`src/rtl/egress_buf.sv`:
```
// Egress buffer behind one crossbar output: captures packets routed to this port
// into a first-word-fall-through FIFO and drains them over valid/ready.
module egress_buf #(
  parameter int PKT_W   = 10,
  parameter int DEPTH   = 4,
  parameter int PORT_ID = 0
) (
  input  logic                     clk,
  input  logic                     rst,
  input  logic [PKT_W-1:0]         in_pkt,
  output logic [PKT_W-1:0]         out_pkt,
  output logic                     out_valid,
  input  logic                     out_ready,
  output logic                     full,
  output logic [$clog2(DEPTH):0]   level,
  output logic [7:0]               drop_cnt,
  output logic [7:0]               misr_cnt
);
  localparam int AW = $clog2(DEPTH);
  localparam int LW = AW + 1;

  logic [PKT_W-1:0] mem [DEPTH];
  logic [AW-1:0]    wr_ptr, rd_ptr;
  logic             arrive, hit, misr, push, pop, drop;

  assign arrive = in_pkt[PKT_W-1];
  assign hit    = arrive && (in_pkt[PKT_W-2 -: 2] == 2'(PORT_ID));
  assign misr   = arrive && !hit;
  assign pop    = out_valid && out_ready;
  // A full FIFO still accepts an arrival when the head leaves on the same edge.
  assign push   = hit && (!full || pop);
  assign drop   = hit && full && !pop;

  assign out_valid = (level != '0);
  assign full      = (level == LW'(DEPTH));
  assign out_pkt   = out_valid ? mem[rd_ptr] : '0;

  always_ff @(posedge clk) begin
    if (!rst) begin
      wr_ptr   <= '0;
      rd_ptr   <= '0;
      level    <= '0;
      drop_cnt <= '0;
      misr_cnt <= '0;
    end else begin
      if (push) wr_ptr <= wr_ptr + AW'(1);
      if (pop)  rd_ptr <= rd_ptr + AW'(1);
      if (push && !pop)      level <= level + LW'(1);
      else if (pop && !push) level <= level - LW'(1);
      if (drop && drop_cnt != 8'hFF) drop_cnt <= drop_cnt + 8'd1;
      if (misr && misr_cnt != 8'hFF) misr_cnt <= misr_cnt + 8'd1;
    end
  end

  // Storage needs no reset; out_pkt is masked while empty.
  always_ff @(posedge clk) begin
    if (rst && push) mem[wr_ptr] <= in_pkt;
  end
endmodule
```
`config.mk`:
```
export PLATFORM = ihp-sg13g2
export DESIGN_NAME = egress_buf
export DESIGN_NICKNAME = d
export VERILOG_FILES = /design/src/rtl/egress_buf.sv
export SDC_FILE = /design/constraint.sdc
export NUM_CORES = 1
export LEC_CHECK = 0
export ABC_AREA = 1
export BUFFER_PORTS_ARGS = -buffer_cell sg13g2_buf_2
export CAP_MARGIN = 20
export CORE_UTILIZATION = 40
export CTS_CLUSTER_SIZE = 4
export DETAILED_ROUTE_END_ITERATION = 7
export MAX_ROUTING_LAYER = Metal4
export PLACE_DENSITY = 0.64
export SLEW_MARGIN = 20
export SYNTH_ARGS = -nofsm -noshare
export SYNTH_HDL_FRONTEND = slang
export SYNTH_SLANG_ARGS = --single-unit
```
`constraint.sdc`:
```
create_clock -name clk -period 1.5 [get_ports clk]
set_input_delay 0.3 -clock clk [delete_from_list [all_inputs] [get_ports clk]]
set_output_delay 0.3 -clock clk [all_outputs]
set_load 0.005 [all_outputs]
```
# --- Word level (Yosys, flattened, before mapping) ---
# Memories as Yosys holds them, arrays and structs flattened. A register that Yosys moved wholly into a read port is not among the register bits.
# Cells that the tools add are included.
classes:
  addsub: 6
  n_reduce_logical: 19
  muxes: 7
  n_eq_ne: 3
op_table:
  columns: ["op", "n"]
  rows:
  - ["$add 8x1->8 const B", 2]
  - ["$ne 8x8->1 const B", 2]
  - ["$logic_and 1x1->1", 11]
  - ["$mux 10", 1]
  - ["$mux 3", 2]
  - ["$add 2x1->2 const B", 2]
  - ["$logic_not 1->1", 4]
  - ["$mux 2", 2]
  - ["$add 3x1->3 const B", 1]
  - ["$eq 3x3->1 const B", 1]
  - ["$reduce_bool 3->1", 1]
  - ["$sub 3x1->3 const B", 1]
  - ["$logic_not 2->1", 1]
  - ["$mux 1", 2]
  - ["$reduce_bool 2->1", 1]
  - ["$logic_or 1x1->1", 1]
totals:
  output_inout_bits: 31
  inputBits: 13
  register_bits: 23
  wordCells: 41
  ram_bits: 40
  n_memories: 1
memory_table:
  columns: ["name", "words", "width", "read_ports", "rd_ports_with_merged_regs", "write_ports", "line_no", "rtl"]
  rows:
  - ["mem", 4, 10, 1, 1, 1, "22", "logic [PKT_W-1:0] mem [DEPTH];"]

# --- Logic depth before layout (Yosys ltp) ---
# Gate-level depths: netlist of the first run.
depth:
  depth_word: 8
  depth_mapped: 9
  depth_no_buf: 9

# --- Least setup slack after synthesis of the first run ---
# No wires, ideal clock.
synth_path:
  path_type: "input -> register"
  from: "in in_pkt[7]"
  to: "mem mem[3][0]"
  arrival_ns: 1.007
  slack_ns: 0.373
  cell_stages: 8
  path_buffers: 0
  setup_ns: 0.119
  t_required_ns: 1.381
  path_cell_list: "nor3_2 -> nand2_2 -> nor2_2 -> inv_2 -> nor3_2 -> inv_4 -> nand2_1 -> nand2_1"
synth_between:
  elab_chain_cells: 6
synth_rtl:
  columns: ["item", "line_no", "rtl"]
  rows:
  - ["from (decl)", "10", "input logic [PKT_W-1:0] in_pkt,"]
  - ["$logic_not 2->1", "27", "assign hit = arrive && (in_pkt[PKT_W-2 -: 2] == 2'(PORT_ID));"]
  - ["$logic_and 1x1->1", "27", null]
  - ["$logic_and 1x1->1", "31", "assign push = hit && (!full || pop);"]
  - ["$logic_and 1x1->1", "57", "if (rst && push) mem[wr_ptr] <= in_pkt;"]
  - ["$mux 1", "57", null]
  - ["$mux 1 (not written as such)", "57", null]
  - ["to (decl)", "22", null]
# Every way passes these cells.

# --- Final worst setup path of the first run ---
layout_path:
  from: "reg level[1]"
  to: "out out_pkt[4]"
layout_between:
  elab_chain_cells: 2
layout_rtl:
  columns: ["item", "line_no", "rtl"]
  rows:
  - ["from (decl)", "15", "output logic [$clog2(DEPTH):0] level,"]
  - ["from (signal assigned)", "48", "if (push && !pop) level <= level + LW'(1);"]
  - ["from (signal assigned)", "49", "else if (pop && !push) level <= level - LW'(1);"]
  - ["$reduce_bool 3->1", "34", "assign out_valid = (level != '0);"]
  - ["$mux 10", "36", "assign out_pkt = out_valid ? mem[rd_ptr] : '0;"]
  - ["to (decl)", "11", "output logic [PKT_W-1:0] out_pkt,"]
# Every way passes these cells.

==> results of run 1 <==
[flip-flops by register name, indices dropped and copies added (netlist names), named ones only]
signal	cells
rd_ptr	2
level	3
drop_cnt	8
wr_ptr	2
mem	40
misr_cnt	8
[per-layer routing]
metal   wire, um  up-vias  GRT usage (%)
Metal1         -     1522              -
Metal2      5269     1149          14.02
Metal3      4643       24          10.08
Metal4        86        0              0
Metal5         0        -              -
[critical path: cells and delay by family (launching register included)]
family / cells / cell delay [ps]
AOI/OAI and AO/OA: 1 / 60
DFF: 1 / 210
and+or+nand+nor: 2 / 170
buffers and inverters: 3 / 310
[per-stage QoR]
step	utilization, %	hold WS, ps	std cells	setup slack, ps	instance area [um^2]
3_5_place_dp	48.01	269.8	504	182.3	6751
3_3_place_gp	48.01	267.7	504	192.8	6751
4_1_cts	51.47	143.2	536	9.562	7238
6_report	51.82	155.4	539	118.0	7287
2_1_floorplan	-	253.4	445	373.5	6274
5_1_grt	51.82	130.8	539	7.409	7287
[final cells by class]
type                            count  share of cell area (%)
Tie cell                           65                   6.474
Sequential cell                    65                   43.75
Clock inverter                     15                   1.121
Timing Repair Buffer               74                   8.740
Clock buffer                       17                   5.378
Inverter                           42                   3.486
Multi-Input combinational cell    261                   31.05
[cell usage after synthesis]
| library cell | number | area [um^2] |
|---|---|---|
| nand2_1 | 87 | 631.4 |
| inv_2 | 1 | 7.258 |
| o21ai_1 | 30 | 272.2 |
| xor2_1 | 4 | 58.06 |
| xnor2_1 | 6 | 87.09 |
| nor2_1 | 19 | 137.9 |
| nand2_2 | 1 | 10.89 |
| buf_4 | 3 | 43.55 |
| nor3_1 | 9 | 81.65 |
| buf_2 | 4 | 36.29 |
| nand3_1 | 33 | 299.4 |
| inv_1 | 38 | 206.8 |
| inv_4 | 3 | 32.66 |
| nand2b_1 | 16 | 145.2 |
| tiehi | 1 | 7.258 |
| nor2_2 | 1 | 10.89 |
| dfrbpq_1 | 65 | 3184 |
| a21oi_1 | 41 | 372.0 |
| nor2b_1 | 11 | 99.79 |
| buf_1 | 5 | 36.29 |
| nor3_2 | 3 | 48.99 |
[cells by family (layout without fill, tap and decap cells)]
kind of cell / count (synthesis) / after routing / synth area share [%]
compound gates: 71 / 71 / 11.09
flops: 65 / 65 / 54.81
simple gates: 180 / 180 / 25.23
buf+inv: 54 / 148 / 6.246
other cells: 1 / 65 / 0.1249
xor+xnor: 10 / 10 / 2.498
[final timing paths]
kind / slack [ps] / end / startpoint / cells past startpoint
min reg2reg: 280 / mem[2][7]$_DFFE_PP_ / mem[2][7]$_DFFE_PP_ / 2
min: 160 / mem[3][3]$_DFFE_PP_ / in_pkt[3] / 3
max: 120 / out_pkt[4] / level[1]$_SDFFE_PN0P_ / 6
max reg2reg: 270 / drop_cnt[5]$_SDFFE_PN0P_ / drop_cnt[0]$_SDFFE_PN0P_ / 6
[report_power, final]
| part | switching (W) | internal (W) | total, W |
|---|---|---|---|
| clock network | 0.000524 | 0.000833 | 0.00136 |
| logic | 0.000336 | 0.000254 | 0.000590 |
| registers | 0.0000579 | 0.00253 | 0.00259 |
| total | 0.000918 | 0.00362 | 0.00453 |
[what timing repair did]
action	CTS	global route
setup buffers	0	3
gates cloned	0	0
gates resized for setup	5	10
pin swaps	0	1
endpoints found under the setup margin	10	10
==> results.md, run 1 <==
* Status: complete, but fails checks
* Violated checks: fanout limit
* Critical path class: reg -> out
* Rows at 31
* Synthesis Warnings at 1
* Lkg Pwr at 453.7 nW
* Clock root buffer: buf_4
* HP Class: in -> reg
* Worst Path Required at 1200 ps
* First-pass GRT wire length at 16320 um
* Final period util at 92.14%
* Mapped Cells at 381
* Synthesized area at 5810 um^2
* Count of final hold-check violations at 0
* Layout overhead on the synthesized area at 25.42%
* Die Span Y at 155.5 um
* Sink Count at 65
* CTS tree: done
* Sequential Area at 3188 um^2
* Routed wire length per instance at 18.55 um
* Yosys cell types at 21
* Total power at 0.004535 W
* Insertion delay to the later sink of the worst-skew pair at 340 ps
* CP endpoint kind: output port
* Via-per-instance ratio at 5.000
* I/O pins at 44
* Sequential share of the synthesized area at 54.81%
* Largest net degree at the start of global routing at 17
* DIE AREA at 24180 um^2
* Most frequent cells in the layout: nand2_1, tiehi, dfrbpq_1
* Final GP Congestion at 0.6002
* PwrDens at 622.4 nW/um^2
* Max_slew headroom at 89.38%
* Violation count after the first detailed-route iteration at 127
* Post-Route WL at 9999 um
* Max clock buf depth at 2
* Vias in the first global route at 2831
* CP max-delay cell: dfrbpq_1
* Unrepaired setup endpoints after global routing: false
* Min Clock Period, post-route at 1382 ps
* Slew Limit Fails at 0
* Initial antenna violation count at 0
* Fillers at 828
* CP peak stage delay at 210 ps
* PortBufs at 43
* Pins over their fanout limit at 1
* Remaining Overflow, GRT at 0
* Worst Tran Pin Value at 266.4 ps
* Max Cap Violations at 0
* CP Data Arrival Time at 1080 ps
* Initial Util at 41.32%
* Post-DP HPWL at 7679 um
* Htree depth at 4
* DIE WIDTH at 155.5 um
* Synth Register Bits at 65
* Routed Antenna Nets at 0
* Crit path max fanout at 8
* Commonest non-fill, non-tap cell in the layout: nand2_1
* DR vias at 2695
* Clk_skew at 6.725 ps
* Antenna cells at 0
* Final total negative setup slack at 0 ps
* Gr usage total at 8.220%
* Clock slew at reported path FFs at 30 ps
* Final nets at 539
* Crit-path cells: nor2_2, nand2_2, inv_1, buf_4, a21oi_1, buf_2
* Pre-antenna DRT Iters at 4
* Peak supply drop at 12.89 mV
* Post-CTS Hold Buffers at 0
* Syn_area_per_cell at 15.25 um^2
* Tap cells at 0
* FMAX at 723.6 MHz
* Share of cells above drive strength 1 at 15.03%
* Drt drc at 0
* Num CTS Buffers at 17
* Startpoint types: register
* # setup viols final at 0
* Area of the multi-input gates at 2263 um^2
* Core box area at 14060 um^2
(Power assumes the default switching activity.)
==> run 2, diff against run 1 <==
--- a/config.mk
+++ b/config.mk
@@ -8,11 +8,11 @@
 export ABC_AREA = 1
 export BUFFER_PORTS_ARGS = -buffer_cell sg13g2_buf_2
 export CAP_MARGIN = 20
-export CORE_UTILIZATION = 40
+export CORE_UTILIZATION = 53
 export CTS_CLUSTER_SIZE = 4
 export DETAILED_ROUTE_END_ITERATION = 7
 export MAX_ROUTING_LAYER = Metal4
-export PLACE_DENSITY = 0.64
+export PLACE_DENSITY = 0.8
 export SLEW_MARGIN = 20
 export SYNTH_ARGS = -nofsm -noshare
 export SYNTH_HDL_FRONTEND = slang
==> run 2 against run 1 <==
  * The run still ends with fanout limit unresolved
  * Largest power group unchanged
  * Design area is 0.25% lower
  * Flip-flop and latch count is the same
  * Clock power is essentially flat
  * Sequential power barely moved
  * Final cell count down 0.93%
  * First-iteration DRC count is 57% higher
==> results.md, run 2 (synthesis results as in run 1) <==
* HP Class: in -> reg
* Largest register FFs at 40 (unchanged)
* Gr usage total at 10.58% (+2.4 points)
* Buf/Inv on CP at 3 (unchanged)
* Startpoint types: register
* Post-DP HPWL at 7696 um (+0.21%)
* Placed inst area at 6733 um^2 (-0.27%)
* Pre-antenna DRT Iters at 4 (unchanged)
* Worst Path Required at 1200 ps (about the same)
* CTS tree: done
* Worst Tran Pin Value at 335.1 ps (+68.75 ps)
* Final period util at 93.25% (+1.1 points)
* Insertion delay to the later sink of the worst-skew pair at 330 ps (about the same)
* Lkg Pwr at 246.3 nW (-46%)
* Peak supply drop at 8.617 mV (-33%)
* Clk_skew at 3.193 ps (-3.532 ps)
* Max clock buf depth at 2 (unchanged)
* CP max-delay cell: dfrbpq_2
* Final Util at 68.37% (+17 points)
* Via-per-instance ratio at 5.187 (+3.7%)
* Die Span Y at 139.7 um (-10%)
* Rows at 27 (-13%)
* Final nets at 534 (-0.93%)
* Crit-path cells: buf_4, buf_1, nand2b_1, nand3_1, a21oi_1, buf_2
* CP peak stage delay at 200 ps (about the same)
* Layout overhead on the synthesized area at 25.11%
* DIE AREA at 19520 um^2 (-19%)
* First-pass GRT wire length at 16720 um (+2.4%)
* PortBufs at 43 (unchanged)
* Violated checks: fanout limit
* Status: complete, but fails checks
* Setup ws final at 101.3 ps (-16.69 ps)
* Initial antenna violation count at 0 (unchanged)
* Clock slew at reported path FFs at 30 ps (about the same)
* Routed Antenna Nets at 0 (unchanged)
* CP endpoint kind: output port
* Reg with most FFs: mem
* Largest registers: mem x40, drop_cnt x8, misr_cnt x8
* Final total negative setup slack at 0 ps (unchanged)
* Critical path's top delay family: buffers and inverters
* I/O pins at 44 (unchanged)
* DR vias at 2770 (+2.8%)
* Fin Hold WS at 156.6 ps (+1.116 ps)
* Largest net degree at the start of global routing at 17 (unchanged)
* Clock root buffer: buf_4
* Fillers at 533 (-36%)
* Commonest non-fill, non-tap cell in the layout: nand2_1
* Most frequent cells in the layout: nand2_1, tiehi, dfrbpq_1
* Violation count after the first detailed-route iteration at 199 (+57%)
* Antenna cells at 0 (unchanged)
* Post-CTS Hold Buffers at 0 (unchanged)
* Max Cap Violations at 0 (unchanged)
* Count of final hold-check violations at 0 (unchanged)
* Slew Limit Fails at 0 (unchanged)
* Routed wire length per instance at 19.07 um (+2.8%)
* Unrepaired setup endpoints after global routing: false
* Remaining Overflow, GRT at 0 (unchanged)
* CP Data Arrival Time at 1100 ps (+20 ps)
* Crit path max fanout at 5 (-3)
* # setup viols final at 0 (unchanged)
* Tap cells at 0 (unchanged)
* Max_slew headroom at 86.63% (-2.7 points)
* Min Clock Period, post-route at 1399 ps (+16.69 ps)
* Post-Route WL at 10180 um (+1.8%)
* Drt drc at 0 (unchanged)
* Critical path class: reg -> out
* Initial Util at 54.65% (+13 points)
* Design Area, Final at 7268 um^2 (-0.25%)
* DIE WIDTH at 139.7 um (-10%)
* Share of cells above drive strength 1 at 15.54% (+0.52 points)
* Num CTS Buffers at 17 (unchanged)
* Vias in the first global route at 2809 (-0.78%)
* Sink Count at 65 (unchanged)
* Place WS at 156.2 ps (-26.10 ps)
* FMAX at 714.9 MHz (-1.2%)
* PwrDens at 623.1 nW/um^2 (+0.12%)
* Htree depth at 4 (unchanged)
* Final GP Congestion at 0.5978 (-0.40%)
* Pins over their fanout limit at 1 (unchanged)
* Core box area at 10630 um^2 (-24%)
## run 2: cell count changes in the layout (fill, tap and decap cells not counted), sizes merged
cell  delta
buf      -5
## run 2: worst paths after layout
kind                                 start                       end  slack [ps]  cells past startpoint
hold / removal                   in_pkt[1]       mem[3][1]$_DFFE_PP_         160                      3
setup / recovery                  register                out_pkt[3]         100                      6
setup reg to reg  drop_cnt[0]$_SDFFE_PN0P_  drop_cnt[0]$_SDFFE_PN0P_         240                      7
hold reg to reg        mem[0][8]$_DFFE_PP_       mem[0][8]$_DFFE_PP_         280                      1
## run 2: per-layer routing
| layer | vias to the layer above | global-route usage (%) | wire (um) |
|---|---|---|---|
| Metal1 | 1509 | - | - |
| Metal2 | 1220 | 20.60 | 5860 |
| Metal5 | - | - | 0 |
| Metal4 | 0 | 0.04790 | 189 |
| Metal3 | 41 | 10.97 | 4133 |
## run 2: power by group
part,switching (W),internal [W],total [W]
Clock,0.000522,0.000833,0.00135
Sequential,0.0000577,0.00253,0.00259
Combinational,0.000336,0.000252,0.000588
Total,0.000915,0.00361,0.00453
## run 2: cell type report
cell class | count | area [um^2] | area share, %
clock buffers | 17 | 391.9 | 5.392
clock inverters | 15 | 81.65 | 1.123
inverters | 42 | 255.8 | 3.520
multi-input cells | 261 | 2263 | 31.13
flip-flops and latches | 65 | 3188 | 43.86
tie cells | 65 | 471.7 | 6.490
repair buffers | 69 | 616.9 | 8.487
## run 2: what timing repair did
action	in CTS	in global routing
pin swaps	0	2
endpoints found under the hold margin	0	0
gates cloned	0	0
gates resized for setup	4	9
setup buffers	0	3
setup endpoints to repair	10	10
## run 2: worst min-delay path, stage by stage
cell and delay, ps:
buf_2 70, nand2_1 40, nand2_1 40
## run 2: through the flow
step	std cells	power, W
after floorplan	445	0.002922
after global placement	499	0.003141
after detailed placement	499	0.003163
after CTS	531	0.004529
after global routing	534	0.004732
final	534	0.004529
